File: src/rtl/branch_resolve_queue.sv
// -----------------------------------------------------------------------------
// branch_resolve_queue
//
// Purpose:
//   Execute-side partner of the fetch-stage branch predictor. Fetch pushes every
//   predicted conditional branch / jalr (PC, predicted direction, predicted
//   target) into an in-order circular queue. Execute resolves the oldest entry
//   with the real outcome. A correct prediction simply retires the head. A
//   wrong prediction flushes the whole queue and raises a registered one-cycle
//   redirect to fetch, during which the block neither accepts pushes nor
//   resolves. Sticky error flags and saturating perf counters are kept.
//
// Ports:
//   clk            in   core clock, rising edge
//   rst_n          in   asynchronous active-low reset
//   fet_push       in   fetch pushes a prediction (taken only when fet_ready=1)
//   fet_ready      out  queue not full and not redirecting
//   fet_pc         in   PC of the predicted instruction
//   fet_taken      in   predicted direction
//   fet_target     in   predicted target
//   exe_res_valid  in   execute resolves the oldest outstanding branch
//   exe_pc         in   PC of the resolved instruction
//   exe_taken      in   actual direction
//   exe_target     in   actual taken target
//   redirect_valid out  one-cycle pulse: fetch must restart at redirect_pc
//   redirect_pc    out  restart address captured at the mispredict
//   q_count        out  current occupancy (0..DEPTH)
//   err_underflow  out  sticky: resolve seen while the queue was empty
//   err_order      out  sticky: resolved PC differed from the head PC
//   mispred_cnt    out  saturating mispredict count
//   resolve_cnt    out  saturating count of resolves accepted in RUN
// -----------------------------------------------------------------------------
module branch_resolve_queue #(
  parameter int DEPTH = 4,
  parameter int AW    = 2,
  parameter int XLEN  = 32
) (
  input  logic            clk,
  input  logic            rst_n,
  input  logic            fet_push,
  output logic            fet_ready,
  input  logic [XLEN-1:0] fet_pc,
  input  logic            fet_taken,
  input  logic [XLEN-1:0] fet_target,
  input  logic            exe_res_valid,
  input  logic [XLEN-1:0] exe_pc,
  input  logic            exe_taken,
  input  logic [XLEN-1:0] exe_target,
  output logic            redirect_valid,
  output logic [XLEN-1:0] redirect_pc,
  output logic [AW:0]     q_count,
  output logic            err_underflow,
  output logic            err_order,
  output logic [15:0]     mispred_cnt,
  output logic [15:0]     resolve_cnt
);

  localparam logic [AW:0] LP_FULL = DEPTH[AW:0];
  localparam logic [15:0] LP_SAT  = 16'hFFFF;

  typedef enum logic [0:0] {
    ST_RUN   = 1'b0,
    ST_REDIR = 1'b1
  } state_t;

  state_t r_state;
  state_t w_state_next;

  // Queue storage (no reset needed: occupancy decides what is valid)
  logic [XLEN-1:0] r_mem_pc     [DEPTH];
  logic            r_mem_taken  [DEPTH];
  logic [XLEN-1:0] r_mem_target [DEPTH];

  logic [AW-1:0]   r_wr_ptr;
  logic [AW-1:0]   r_rd_ptr;
  logic [AW:0]     r_count;

  logic            r_redirect_valid;
  logic [XLEN-1:0] r_redirect_pc;
  logic            r_err_underflow;
  logic            r_err_order;
  logic [15:0]     r_mispred_cnt;
  logic [15:0]     r_resolve_cnt;

  logic            w_run;
  logic            w_full;
  logic            w_empty;
  logic            w_ready;
  logic            w_resolve;
  logic            w_res_hit;
  logic            w_pc_diff;
  logic            w_mismatch;
  logic            w_pop;
  logic            w_push;
  logic [XLEN-1:0] w_head_pc;
  logic            w_head_taken;
  logic [XLEN-1:0] w_head_target;
  logic [XLEN-1:0] w_restart_pc;

  // ---------------------------------------------------------------------------
  // Status and head decode
  // ---------------------------------------------------------------------------
  assign w_run    = (r_state == ST_RUN);
  assign w_full   = (r_count == LP_FULL);
  assign w_empty  = (r_count == '0);
  // Ready depends only on registered state: a pop in the same cycle does not
  // open a slot for fetch, keeping pop->ready off the combinational path.
  assign w_ready  = ~w_full & w_run;

  assign w_head_pc     = r_mem_pc[r_rd_ptr];
  assign w_head_taken  = r_mem_taken[r_rd_ptr];
  assign w_head_target = r_mem_target[r_rd_ptr];

  assign w_resolve  = exe_res_valid & w_run;
  assign w_res_hit  = w_resolve & ~w_empty;
  assign w_pc_diff  = (exe_pc != w_head_pc);
  // Target only matters when the branch was actually taken.
  assign w_mismatch = w_res_hit &
                      (w_pc_diff |
                       (exe_taken != w_head_taken) |
                       (exe_taken & (exe_target != w_head_target)));
  assign w_pop      = w_res_hit & ~w_mismatch;
  // A push that coincides with a mispredict belongs to the wrong path: drop it.
  assign w_push     = fet_push & w_ready & ~w_mismatch;

  assign w_restart_pc = exe_taken ? exe_target : (exe_pc + XLEN'(4));

  // ---------------------------------------------------------------------------
  // FSM: state register and next-state logic
  // ---------------------------------------------------------------------------
  always_ff @(posedge clk or negedge rst_n) begin
    if (!rst_n) begin
      r_state <= ST_RUN;
    end else begin
      r_state <= w_state_next;
    end
  end

  always_comb begin
    w_state_next = r_state;
    case (r_state)
      ST_RUN:   if (w_mismatch) w_state_next = ST_REDIR;
      ST_REDIR: w_state_next = ST_RUN;
      default:  w_state_next = ST_RUN;
    endcase
  end

  // ---------------------------------------------------------------------------
  // Queue storage write
  // ---------------------------------------------------------------------------
  always_ff @(posedge clk) begin
    if (w_push) begin
      r_mem_pc[r_wr_ptr]     <= fet_pc;
      r_mem_taken[r_wr_ptr]  <= fet_taken;
      r_mem_target[r_wr_ptr] <= fet_target;
    end
  end

  // ---------------------------------------------------------------------------
  // Pointers and occupancy
  // ---------------------------------------------------------------------------
  always_ff @(posedge clk or negedge rst_n) begin
    if (!rst_n) begin
      r_wr_ptr <= '0;
      r_rd_ptr <= '0;
      r_count  <= '0;
    end else if (w_mismatch) begin
      // Flush: everything younger than the mispredicted branch is discarded.
      r_rd_ptr <= r_wr_ptr;
      r_count  <= '0;
    end else begin
      if (w_push) r_wr_ptr <= r_wr_ptr + 1'b1;
      if (w_pop)  r_rd_ptr <= r_rd_ptr + 1'b1;
      case ({w_push, w_pop})
        2'b10:   r_count <= r_count + 1'b1;
        2'b01:   r_count <= r_count - 1'b1;
        default: r_count <= r_count;
      endcase
    end
  end

  // ---------------------------------------------------------------------------
  // Redirect output
  // ---------------------------------------------------------------------------
  always_ff @(posedge clk or negedge rst_n) begin
    if (!rst_n) begin
      r_redirect_valid <= 1'b0;
      r_redirect_pc    <= '0;
    end else begin
      r_redirect_valid <= w_mismatch;
      if (w_mismatch) r_redirect_pc <= w_restart_pc;
    end
  end

  // ---------------------------------------------------------------------------
  // Sticky errors and saturating counters
  // ---------------------------------------------------------------------------
  always_ff @(posedge clk or negedge rst_n) begin
    if (!rst_n) begin
      r_err_underflow <= 1'b0;
      r_err_order     <= 1'b0;
      r_mispred_cnt   <= '0;
      r_resolve_cnt   <= '0;
    end else begin
      if (w_resolve & w_empty)    r_err_underflow <= 1'b1;
      if (w_mismatch & w_pc_diff) r_err_order     <= 1'b1;
      if (w_mismatch && (r_mispred_cnt != LP_SAT)) begin
        r_mispred_cnt <= r_mispred_cnt + 16'd1;
      end
      if (w_resolve && (r_resolve_cnt != LP_SAT)) begin
        r_resolve_cnt <= r_resolve_cnt + 16'd1;
      end
    end
  end

  // ---------------------------------------------------------------------------
  // Outputs
  // ---------------------------------------------------------------------------
  assign fet_ready      = w_ready;
  assign redirect_valid = r_redirect_valid;
  assign redirect_pc    = r_redirect_pc;
  assign q_count        = r_count;
  assign err_underflow  = r_err_underflow;
  assign err_order      = r_err_order;
  assign mispred_cnt    = r_mispred_cnt;
  assign resolve_cnt    = r_resolve_cnt;

endmodule

File: config.mk
export PLATFORM = asap7
export DESIGN_NAME = branch_resolve_queue
export DESIGN_NICKNAME = d
export VERILOG_FILES = /design/src/rtl/branch_resolve_queue.sv
export SDC_FILE = /design/constraint.sdc
export NUM_CORES = 1
export LEC_CHECK = 0
export ABC_AREA = 0
export BUFFER_PORTS_ARGS = -buffer_cell BUFx3_ASAP7_75t_R
export CORE_MARGIN = 1
export CORE_UTILIZATION = 47
export CORNER = BC
export CTS_CLUSTER_DIAMETER = 15
export DETAILED_ROUTE_END_ITERATION = 6
export GPL_TIMING_DRIVEN = 0
export PLACE_DENSITY = 0.67
export SYNTH_ARGS = -nofsm -noshare
export SYNTH_HDL_FRONTEND = slang
export SYNTH_SLANG_ARGS = --single-unit
File: constraint.sdc
# times in ps, capacitances in fF
create_clock -name clk -period 820 [get_ports clk]
set_input_delay 123 -clock clk [delete_from_list [all_inputs] [get_ports clk]]
set_output_delay 123 -clock clk [all_outputs]
set_load 5 [all_outputs]
==> reports/summary.txt, run 1 <==
status: complete, no violations
fraction of layout cells with a size suffix above 1: 33.6%
r2r startpoint: r_rd_ptr[0]$_DFFE_PN0P_
Final ANT Viol Nets: 0
Worst VDD drop: 0.00312 V
FP Rows: 87
hold endpoint: resolve_cnt[15]$_DFFE_PN0P_
final period utilization: 61.9%
Routed WL: 8260 um
Nets: 2353
Synth Area per Inst: 0.137 sq um
Yosys cell types: 37
Fin. Hold Viols: 0
hold wc startpoint: resolve_cnt[14]$_DFFE_PN0P_
Die Area: 663 sq um
# H-tree levels: 1
leak pwr: 174 nW
effective utilization at floorplan: 47.6%
Die Ht: 25.7 um
Tot GR Track Use: 14.5%
M2 WL: 3040 um
number of synthesized register bits: 334
dominant cell type by area after synthesis: DFFHQNx1
port buffer count: 196
Slew @ Worst Pin: 219 ps
Worst Hold Depth: 1
clock slew at reported path FFs: 16 ps
Slew Viols, Final: 0
Setup crit end kind: register
post-cts repair resize count: 0
die width: 25.7 um
Post-CTS Setup Bufs: 0
Crit Path Class: reg2reg
drt first pass iters: 4
fin util: 53.5%
Pwr Density: 13200 nW/um^2
Clock Skew: 9.03 ps
Post-CTS Hold Buffers: 0
TritonCTS clock tree: done
Worst-Skew Late Latency: 73 ps
worst hold slack: 39.0 ps
Synth-to-Final Area Change: 12.4%
Data required, critical path: 879 ps
async set-reset flop share out of synthesis: 22.2%
top cells by area, synth: DFFHQNx1 29%, DFFASRHQNx1 11%, AO22x1 10%
RSZ-0062 raised after global routing: no
relative slew slack: 31.4%
Ports: 205
CTS root buf: BUFx8
Synth Warn #: 1
initial drt markers: 507
Max Cap Violations: 0
clock sink count: 334
M4 wire len: 1190 um
largest net degree at the start of global routing: 75
Clock Tree Buf Depth: 3
critical path arrival: 567 ps
min cycle time layout: 508 ps
gp weighted congestion: 0.637
Fin Setup TNS: 0 ps
commonest non-fill, non-tap cell in the layout: NOR2x1
vias in the first global route: 17669
number of fill cells: 2894
register area share after synthesis: 39.2%
CP Max Fanout: 10
main flop type after synthesis: DFFHQNx1
fmax: 1970 MHz
first-pass GRT wire length: 11600 um
worst hold path type: reg2reg
core footprint: 557 sq um
Vias/cell: 8.51
share of the synthesized area in the top cell type: 28.6%
Num CTS Buffers: 20
drt drc: 0
DR vias: 20463
Mapped Area: 265 sq um
crit start category: register
flop2flop setup slack: 312 ps
total gr overflow: 0
Antenna Cells: 0
Reg2Reg Depth: 15
wire per inst: 3.44 um
RR Endpoint: r_mem_pc[2][5]$_DFFE_PP_
routed wl M3: 3730 um
final setup violating endpoints: 0
post-detail-place hpwl: 6060 um
Gate Count Post-Synth: 1928
commonest cells after routing, fill and taps aside: 280 x NOR2x1, 260 x DFFHQNx1, 211 x AO22x1, 211 x BUFx3, 134 x BUFx2
[worst max path at each step]
| stage | from | endpoint | slack [ps] |
|---|---|---|---|
| 2_1_floorplan | exe_pc[7] | r_mem_pc[3][12]$_DFFE_PP_ | 395 |
| 3_3_place_gp | exe_pc[7] | r_mem_pc[0][18]$_DFFE_PP_ | 320 |
| 3_5_place_dp | exe_pc[7] | r_mem_pc[0][14]$_DFFE_PP_ | 321 |
| 4_1_cts | r_rd_ptr[0]$_DFFE_PN0P_ | r_mem_pc[0][18]$_DFFE_PP_ | 333 |
| 5_1_grt | r_rd_ptr[0]$_DFFE_PN0P_ | r_mem_pc[2][5]$_DFFE_PP_ | 313 |
| 6_report | r_rd_ptr[0]$_DFFE_PN0P_ | r_mem_pc[2][5]$_DFFE_PP_ | 312 |
[routing by layer]
metal / share of wire, % / vias to the layer above / track usage (%)
M4: 14 / 224 / 5.07
M2: 37 / 11350 / 35.0
M3: 45 / 1713 / 27.8
M5: 3.5 / 6 / 3.20
M7: 0 / - / 0
M1: - / 7170 / -
M6: 0.097 / 0 / 0
[registers in the layout, summed over array words and instances, names as in the netlist]
name / count
q_count: 3
r_rd_ptr: 2
err_order: 1
redirect_valid: 1
r_mem_taken: 4
redirect_pc: 32
r_mem_target: 128
resolve_cnt: 16
err_underflow: 1
mispred_cnt: 16
r_mem_pc: 128
r_wr_ptr: 2
[metrics by stage]
stage	power [mW]	area [sq um]	cells	setup WS (ps)
finish	3.92	298	2404	312
global route	4.01	298	2404	313
CTS	3.90	298	2404	333
detailed placement	3.44	290	2371	321
global placement	3.43	290	2371	320
floorplan	3.04	268	2001	395
[final cells by class]
cell class | instances | area [sq um] | area share (%)
Tie cell | 74 | 3.24 | 1.09
Clock inverter | 9 | 0.933 | 0.313
Timing Repair Buffer | 196 | 17.1 | 5.76
Sequential cell | 334 | 104 | 34.9
Buffer | 161 | 12.7 | 4.28
Tap cell | 174 | 5.07 | 1.70
Inverter | 125 | 5.53 | 1.85
Clock buffer | 24 | 6.56 | 2.20
Multi-Input combinational cell | 1307 | 143 | 47.9
[kinds of logic (layout without fill, tap and decap cells)]
kind of cell	after synthesis	in the layout	synth area share [%]
xor gates and xnor gates	94	94	5.69
AOI/OAI and AO/OA	532	532	24.2
buffers and inverters	286	515	6.89
DFF	334	334	39.2
and+or+nand+nor	681	681	24.0
other	1	74	0.0165
[critical path: stages (launching register included)]
cell         delay (ps)
DFFASRHQNx1          51
BUFx2                30
BUFx2                33
BUFx2                44
AO221x1              37
OR5x1                36
OR5x1                43
OR3x1                33
OR2x2                22
BUFx6f               15
NAND2x2              18
INVx4                12
NOR2x1               11
BUFx2                28
BUFx2                30
AO22x1               22
[Yosys cell counts, types with 50 or more instances]
library cell,number
AND2x2,119
AND3x1,61
AO21x1,122
AO22x1,211
AO22x2,50
BUFx2,132
DFFASRHQNx1,74
DFFHQNx1,260
INVx1,123
NAND2x1,75
NOR2x1,280
OA211x2,69
XNOR2x2,60
[report_power, final]
group          switching, mW  internal, mW  leakage (nW)
clock network          0.237         0.232          7.25
logic                   1.02          1.03           117
registers              0.235          1.17          49.0
total                   1.50          2.43           174
Note: power is estimated with default switching activity, not from simulation.
==> run 2, diff against run 1 <==
ABC_AREA = 1   (was 0)
PLACE_DENSITY = 0.66   (was 0.67)
clock period = 520 ps   (was 820 ps; I/O delays follow)
==> reports/summary.txt, run 2 <==
Die Area: 800 sq um (+21%)
fmax: 2310 MHz (+17%)
Worst path max stage delay: 44 ps (-7 ps)
post-detail-place hpwl: 7400 um (+22%)
Clock Tree Buf Depth: 3 (unchanged)
Tot GR Track Use: 14.6% (+0.11 points)
TritonCTS clock tree: done
Setup crit end kind: register
Crit Path Class: reg2reg
port buffer count: 201 (+2.6%)
Pwr Density: 21100 nW/um^2 (+60%)
number of synthesized register bits: 334 (unchanged)
CTS root buf: BUFx8
synth cell count leaders: 657 x AOI21x1, 544 x INVx1, 334 x NAND2x1, 260 x DFFHQNx1, 241 x OAI21x1
Vias/cell: 7.64 (-10%)
Post-Layout Cell Count: 3313 (+38%)
Synth Area per Inst: 0.118 sq um (-14%)
wire per inst: 3.00 um (-13%)
Clock Skew: 11.9 ps (+2.91 ps)
clock slew at reported path FFs: 22 ps (+6 ps)
CP max-delay cell: BUFx2
crit-path cells: BUFx6f -> INVx3 -> BUFx3 -> BUFx2 -> AOI21x1 -> OAI21x1 -> NAND2x1 -> NAND2x1 -> NOR2x1 -> NAND2x1 -> NOR2x1 -> AOI21x1 -> OAI21x1 -> NAND2x2 -> NOR2x2 -> AND2x2 -> BUFx3 -> BUFx6f -> AOI21x1
top cells by area, synth: AOI21x1 24%, DFFHQNx1 23%, NAND2x1 9.0%
min cycle time layout: 434 ps (-74.4 ps)
Data required, critical path: 579 ps (-300 ps)
effective utilization at floorplan: 47.2% (-0.35 points)
worst hold path type: in2reg
first-pass GRT wire length: 14000 um (+21%)
RSZ-0062 raised after global routing: no
Multi-input gate area: 181 sq um (+27%)
Max Cap Violations: 0 (unchanged)
Slew Viols, Final: 0 (unchanged)
Die Ht: 28.3 um (+9.9%)
Synth-to-Final Area Change: 11.1%
Fin. Hold Viols: 0 (unchanged)
post-cts repair resize count: 0 (unchanged)
commonest cells after routing, fill and taps aside: 657 x AOI21x1, 544 x INVx1, 334 x NAND2x1, 261 x BUFx3, 260 x DFFHQNx1
share of the synthesized area in the top cell type: 23.6% (-5.0 points)
# H-tree levels: 1 (unchanged)
Mapped Area: 325 sq um (+23%)
relative slew slack: 20.8% (-11 points)
final setup violating endpoints: 0 (unchanged)
Ports: 205 (unchanged)
drt first pass iters: 4 (unchanged)
Antenna Cells: 0 (unchanged)
register area: 104 sq um (unchanged)
Worst VDD drop: 0.00696 V (+120%)
fin util: 52.5% (-1.0 points)
critical path arrival: 492 ps (-75 ps)
worst hold slack: 23.7 ps (-15.4 ps)
Worst-Skew Late Latency: 75 ps (+2 ps)
Final ANT Viol Nets: 0 (unchanged)
total gr overflow: 0 (unchanged)
final period utilization: 83.4% (+21 points)
Slew @ Worst Pin: 253 ps (+34.0 ps)
number of fill cells: 3765 (+30%)
Nets: 3190 (+36%)
routed wl M3: 4750 um (+27%)
Synth Warn #: 1 (unchanged)
Yosys cell types: 37 (unchanged)
placed insts: 3277 (+38%)
clock sink count: 334 (unchanged)
core footprint: 687 sq um (+23%)
Post-CTS Setup Bufs: 0 (unchanged)
final setup margin: 86.4 ps (-226 ps)
initial drt markers: 344 (-32%)
main flop type after synthesis: DFFHQNx1
register area share after synthesis: 32.0% (-7.2 points)
M4 wire len: 1290 um (+8.0%)
M2 WL: 3620 um (+19%)
Post-CTS Hold Buffers: 0 (unchanged)
FP Rows: 97 (+11%)
crit start category: register
Fin Setup TNS: 0 ps (unchanged)
top-count cell post-synth: AOI21x1
DR vias: 25313 (+24%)
Routed WL: 9930 um (+20%)
die width: 28.3 um (+9.9%)
CP Max Fanout: 10 (unchanged)
flop2flop setup slack: 86 ps (-226 ps)
Gate Count Post-Synth: 2760 (+43%)
dominant cell type by area after synthesis: AOI21x1
pre-CTS WS: 105 ps (-217 ps)
fraction of layout cells with a size suffix above 1: 18.1% (-16 points)
status: complete, no violations
drt drc: 0 (unchanged)
commonest non-fill, non-tap cell in the layout: AOI21x1
Num CTS Buffers: 20 (unchanged)
vias in the first global route: 22245 (+26%)
leak pwr: 191 nW (+10%)
gp weighted congestion: 0.610 (-4.2%)
largest net degree at the start of global routing: 75 (unchanged)
async set-reset flop share out of synthesis: 22.2% (unchanged)
## run 2: critical path, delay by kind of cell (launching register included)
family	cells	cell delay, ps
AOI/OAI and AO/OA	5	82
buffers and inverters	6	149
DFF	1	44
and+or+nand+nor	8	116
## run 2: stage by stage
stage / power, mW / area [sq um]
6_report: 7.61 / 361
5_1_grt: 7.82 / 361
4_1_cts: 7.57 / 361
3_5_place_dp: 6.81 / 353
3_3_place_gp: 6.75 / 353
2_1_floorplan: 6.00 / 328
## run 2: final cells by class
class,instances,share of cell area [%]
Tap cell,243,1.96
Tie cell,74,0.897
Buffer,174,4.26
Clock buffer,29,2.09
Inverter,547,6.66
Clock inverter,7,0.162
Timing Repair Buffer,201,4.87
Multi-Input combinational cell,1704,50.3
Sequential cell,334,28.8
## run 2: path summary, 6_finish.rpt
check	cells after the start	end	from
max	19	r_mem_pc[0][25]$_DFFE_PP_	r_rd_ptr[0]$_DFFE_PN0P_
min	3	r_mem_target[0][30]$_DFFE_PP_	fet_target[30]
max reg2reg	19	r_mem_pc[0][25]$_DFFE_PP_	r_rd_ptr[0]$_DFFE_PN0P_
min reg2reg	1	resolve_cnt[15]$_DFFE_PN0P_	resolve_cnt[15]$_DFFE_PN0P_
max in group asynchronous	1	redirect_pc[6]$_DFFE_PN0P_	rst_n
min in group asynchronous	1	resolve_cnt[7]$_DFFE_PN0P_	rst_n
## run 2: metal layers
metal  track usage, %  share of wire (%)
M6                  0                  0
M3               29.8                 48
M5               2.51                2.7
M4               4.53                 13
M7             0.0280              0.010
M2               34.2                 36
## run 2: cell families (layout without fill, tap and decap cells)
kind of cell	after synthesis	after routing	share of synthesized area, %
simple gates	647	647	17.8
buf+inv	721	958	12.1
compound gates	1007	1007	35.6
xor+xnor	50	50	2.47
other cells	1	74	0.0135
flops	334	334	32.0
## run 2: where the power goes
group	internal [mW]	switching, mW
clock network	0.411	0.378
registers	1.82	0.270
logic	1.58	3.15
total	3.81	3.79
==> run 3, diff against run 2 <==
PLACE_DENSITY = 0.68   (was 0.66)
clock period = 382 ps   (was 520 ps; I/O delays follow)
==> reports/summary.txt, run 3 (synthesis gave the netlist of run 2 again) <==
Sw Pwr: 5.26 mW (+39%)
Nets: 3209 (+0.60%)
Crit Path Class: reg2reg
register area: 104 sq um (unchanged)
relative slew slack: 24.0% (+3.2 points)
# H-tree levels: 1 (unchanged)
CP Buf/Inv Count: 5 (-1)
Routed WL: 9980 um (+0.59%)
RSZ-0062 raised after global routing: yes
final setup violating endpoints: 258 (+258)
critical path arrival: 459 ps (-34 ps)
port buffer count: 201 (unchanged)
drt drc: 0 (unchanged)
post-route cell area: 372 sq um (+3.1%)
Pwr Density: 28900 nW/um^2 (+37%)
effective utilization at floorplan: 47.2% (unchanged)
Slew Viols, Final: 0 (unchanged)
Antenna Cells: 0 (unchanged)
Data required, critical path: 438 ps (-141 ps)
min cycle time layout: 403 ps (-30.7 ps)
largest net degree at the start of global routing: 75 (unchanged)
Synth-to-Final Area Change: 14.5%
Num CTS Buffers: 20 (unchanged)
Reg power frac: 26.5% (-1.0 points)
Worst VDD drop: 0.0115 V (+65%)
clock power share: 10.4% (about the same)
clock slew at reported path FFs: 14 ps (-8 ps)
CP Max Fanout: 13 (+3)
most frequent cell on the critical path: NAND2x1
Final ANT Viol Nets: 0 (unchanged)
Ports: 205 (unchanged)
Die Area: 800 sq um (unchanged)
fmax: 2480 MHz (+7.6%)
final setup margin: -20.9 ps (-107 ps)
pre-CTS WS: -37.0 ps (-142 ps)
leak pwr: 205 nW (+7.4%)
gp weighted congestion: 0.610 (about the same)
Comb pwr share: 63.1% (+1.0 points)
CTS root buf: BUFx8
core footprint: 687 sq um (unchanged)
worst hold path type: in2async
post-detail-place hpwl: 7360 um (-0.49%)
critical path's top delay family: simple AND/OR/NAND/NOR gates
violated checks: setup timing
worst hold slack: 4.62 ps (-19.0 ps)
vias in the first global route: 22656 (+1.8%)
Slew @ Worst Pin: 243 ps (-10.4 ps)
Clock Tree Buf Depth: 3 (unchanged)
status: finished, violations left
initial drt markers: 360 (+4.7%)
crit start category: register
final period utilization: 105% (+22 points)
clock sink count: 334 (unchanged)
Max Cap Violations: 0 (unchanged)
Internal Pwr Total: 5.51 mW (+44%)
Die Ht: 28.3 um (unchanged)
DR vias: 25724 (+1.6%)
Multi-input gate area: 183 sq um (+0.68%)
TritonCTS clock tree: done
commonest cells after routing, fill and taps aside: 657 x AOI21x1, 544 x INVx1, 315 x NAND2x1, 260 x DFFHQNx1, 241 x OAI21x1
Fin. Hold Viols: 0 (unchanged)
FP Rows: 97 (unchanged)
Final Power: 10.8 mW (+42%)
Fin Setup TNS: -3151 ps (-3151 ps)
total gr overflow: 0 (unchanged)
commonest non-fill, non-tap cell in the layout: AOI21x1
wire per inst: 3.00 um (about the same)
CP max-delay cell: DFFASRHQNx1
Worst-Skew Late Latency: 74 ps (about the same)
Worst path max stage delay: 43 ps (about the same)
switching share of total power: 48.8% (-1.1 points)
crit-path cells: BUFx6f -> BUFx6f -> BUFx4f -> NAND2x1 -> AOI21x1 -> OAI21x1 -> NAND2x1 -> NAND2x1 -> NOR2x1 -> NAND2x1 -> NOR2x1 -> AOI21x1 -> OAI21x1 -> NAND2x2 -> NOR2x2 -> AND2x2 -> BUFx12f -> BUFx12f -> AOI21x1
fraction of layout cells with a size suffix above 1: 19.2% (+1.1 points)
number of fill cells: 3627 (-3.7%)
Clock Skew: 11.1 ps (-0.804 ps)
die width: 28.3 um (unchanged)
Setup crit end kind: register
drt first pass iters: 4 (unchanged)
Cell Area, Placed: 353 sq um (unchanged)
Tot GR Track Use: 14.6% (-0.039 points)
first-pass GRT wire length: 14000 um (+0.57%)
Vias/cell: 7.72 (+1.0%)
run 3: worst register-to-register path, delay by kind of cell, from the launching register on:
| kind | cells | stage delay, ps |
|---|---|---|
| flip-flops | 1 | 43 |
| AO/OA/AOI/OAI | 5 | 74 |
| AND/OR/NAND/NOR | 9 | 137 |
| buffers and inverters | 5 | 133 |
run 3: repair_timing:
item | in CTS | in global routing
resized for setup | 149 | 52
setup endpoints to repair | 282 | 271
cloned | 0 | 7
pin swaps | 5 | 4
setup buffers | 5 | 8
hold buffers | 0 | 0
run 3: worst paths after layout:
check | slack (ps) | startpoint | cells past startpoint | to
max | -21 | r_rd_ptr[1]$_DFFE_PN0P_ | 19 | r_mem_pc[3][28]$_DFFE_PP_
min | 5 | rst_n | 1 | resolve_cnt[11]$_DFFE_PN0P_
max reg2reg | -21 | r_rd_ptr[1]$_DFFE_PN0P_ | 19 | r_mem_pc[3][28]$_DFFE_PP_
min reg2reg | 38 | resolve_cnt[15]$_DFFE_PN0P_ | 1 | resolve_cnt[15]$_DFFE_PN0P_
max in group asynchronous | 309 | rst_n | 1 | redirect_pc[8]$_DFFE_PN0P_
min in group clk | 5 | fet_target[26] | 3 | r_mem_target[1][26]$_DFFE_PP_
run 3: final cells by class:
cell class,instances,area share [%]
Buffer,173,6.12
Clock buffer,32,2.25
Clock inverter,4,0.0745
Inverter,547,6.46
Multi-Input combinational cell,1704,49.1
Sequential cell,334,27.9
Tap cell,243,1.91
Tie cell,74,0.870
Timing Repair Buffer,221,5.29
run 3: power groups by stage:
stage | clock network [mW] | logic [mW] | registers (mW)
6_report | 1.12 | 6.79 | 2.85
5_1_grt | 1.15 | 7.01 | 2.89
4_1_cts | 1.12 | 6.59 | 2.85
3_5_place_dp | 0 | 6.35 | 2.90
3_3_place_gp | 0 | 6.28 | 2.89
2_1_floorplan | 0 | 5.30 | 2.86
run 3: stage by stage:
step,utilization [%],instances
floorplan,-,2833
global placement,51.3,3277
detailed placement,51.3,3277
CTS,53.6,3317
global route,54.1,3332
finish,54.1,3332
run 3: routing by layer:
layer  part of all wire (%)  global-route usage, %  wire, um
M7                     0.10                  0.147        10
M6                    0.040                 0.0155         4
M5                      3.0                   2.92       299
M4                       13                   4.21      1340
M3                       48                   29.8      4790
M2                       35                   33.9      3540
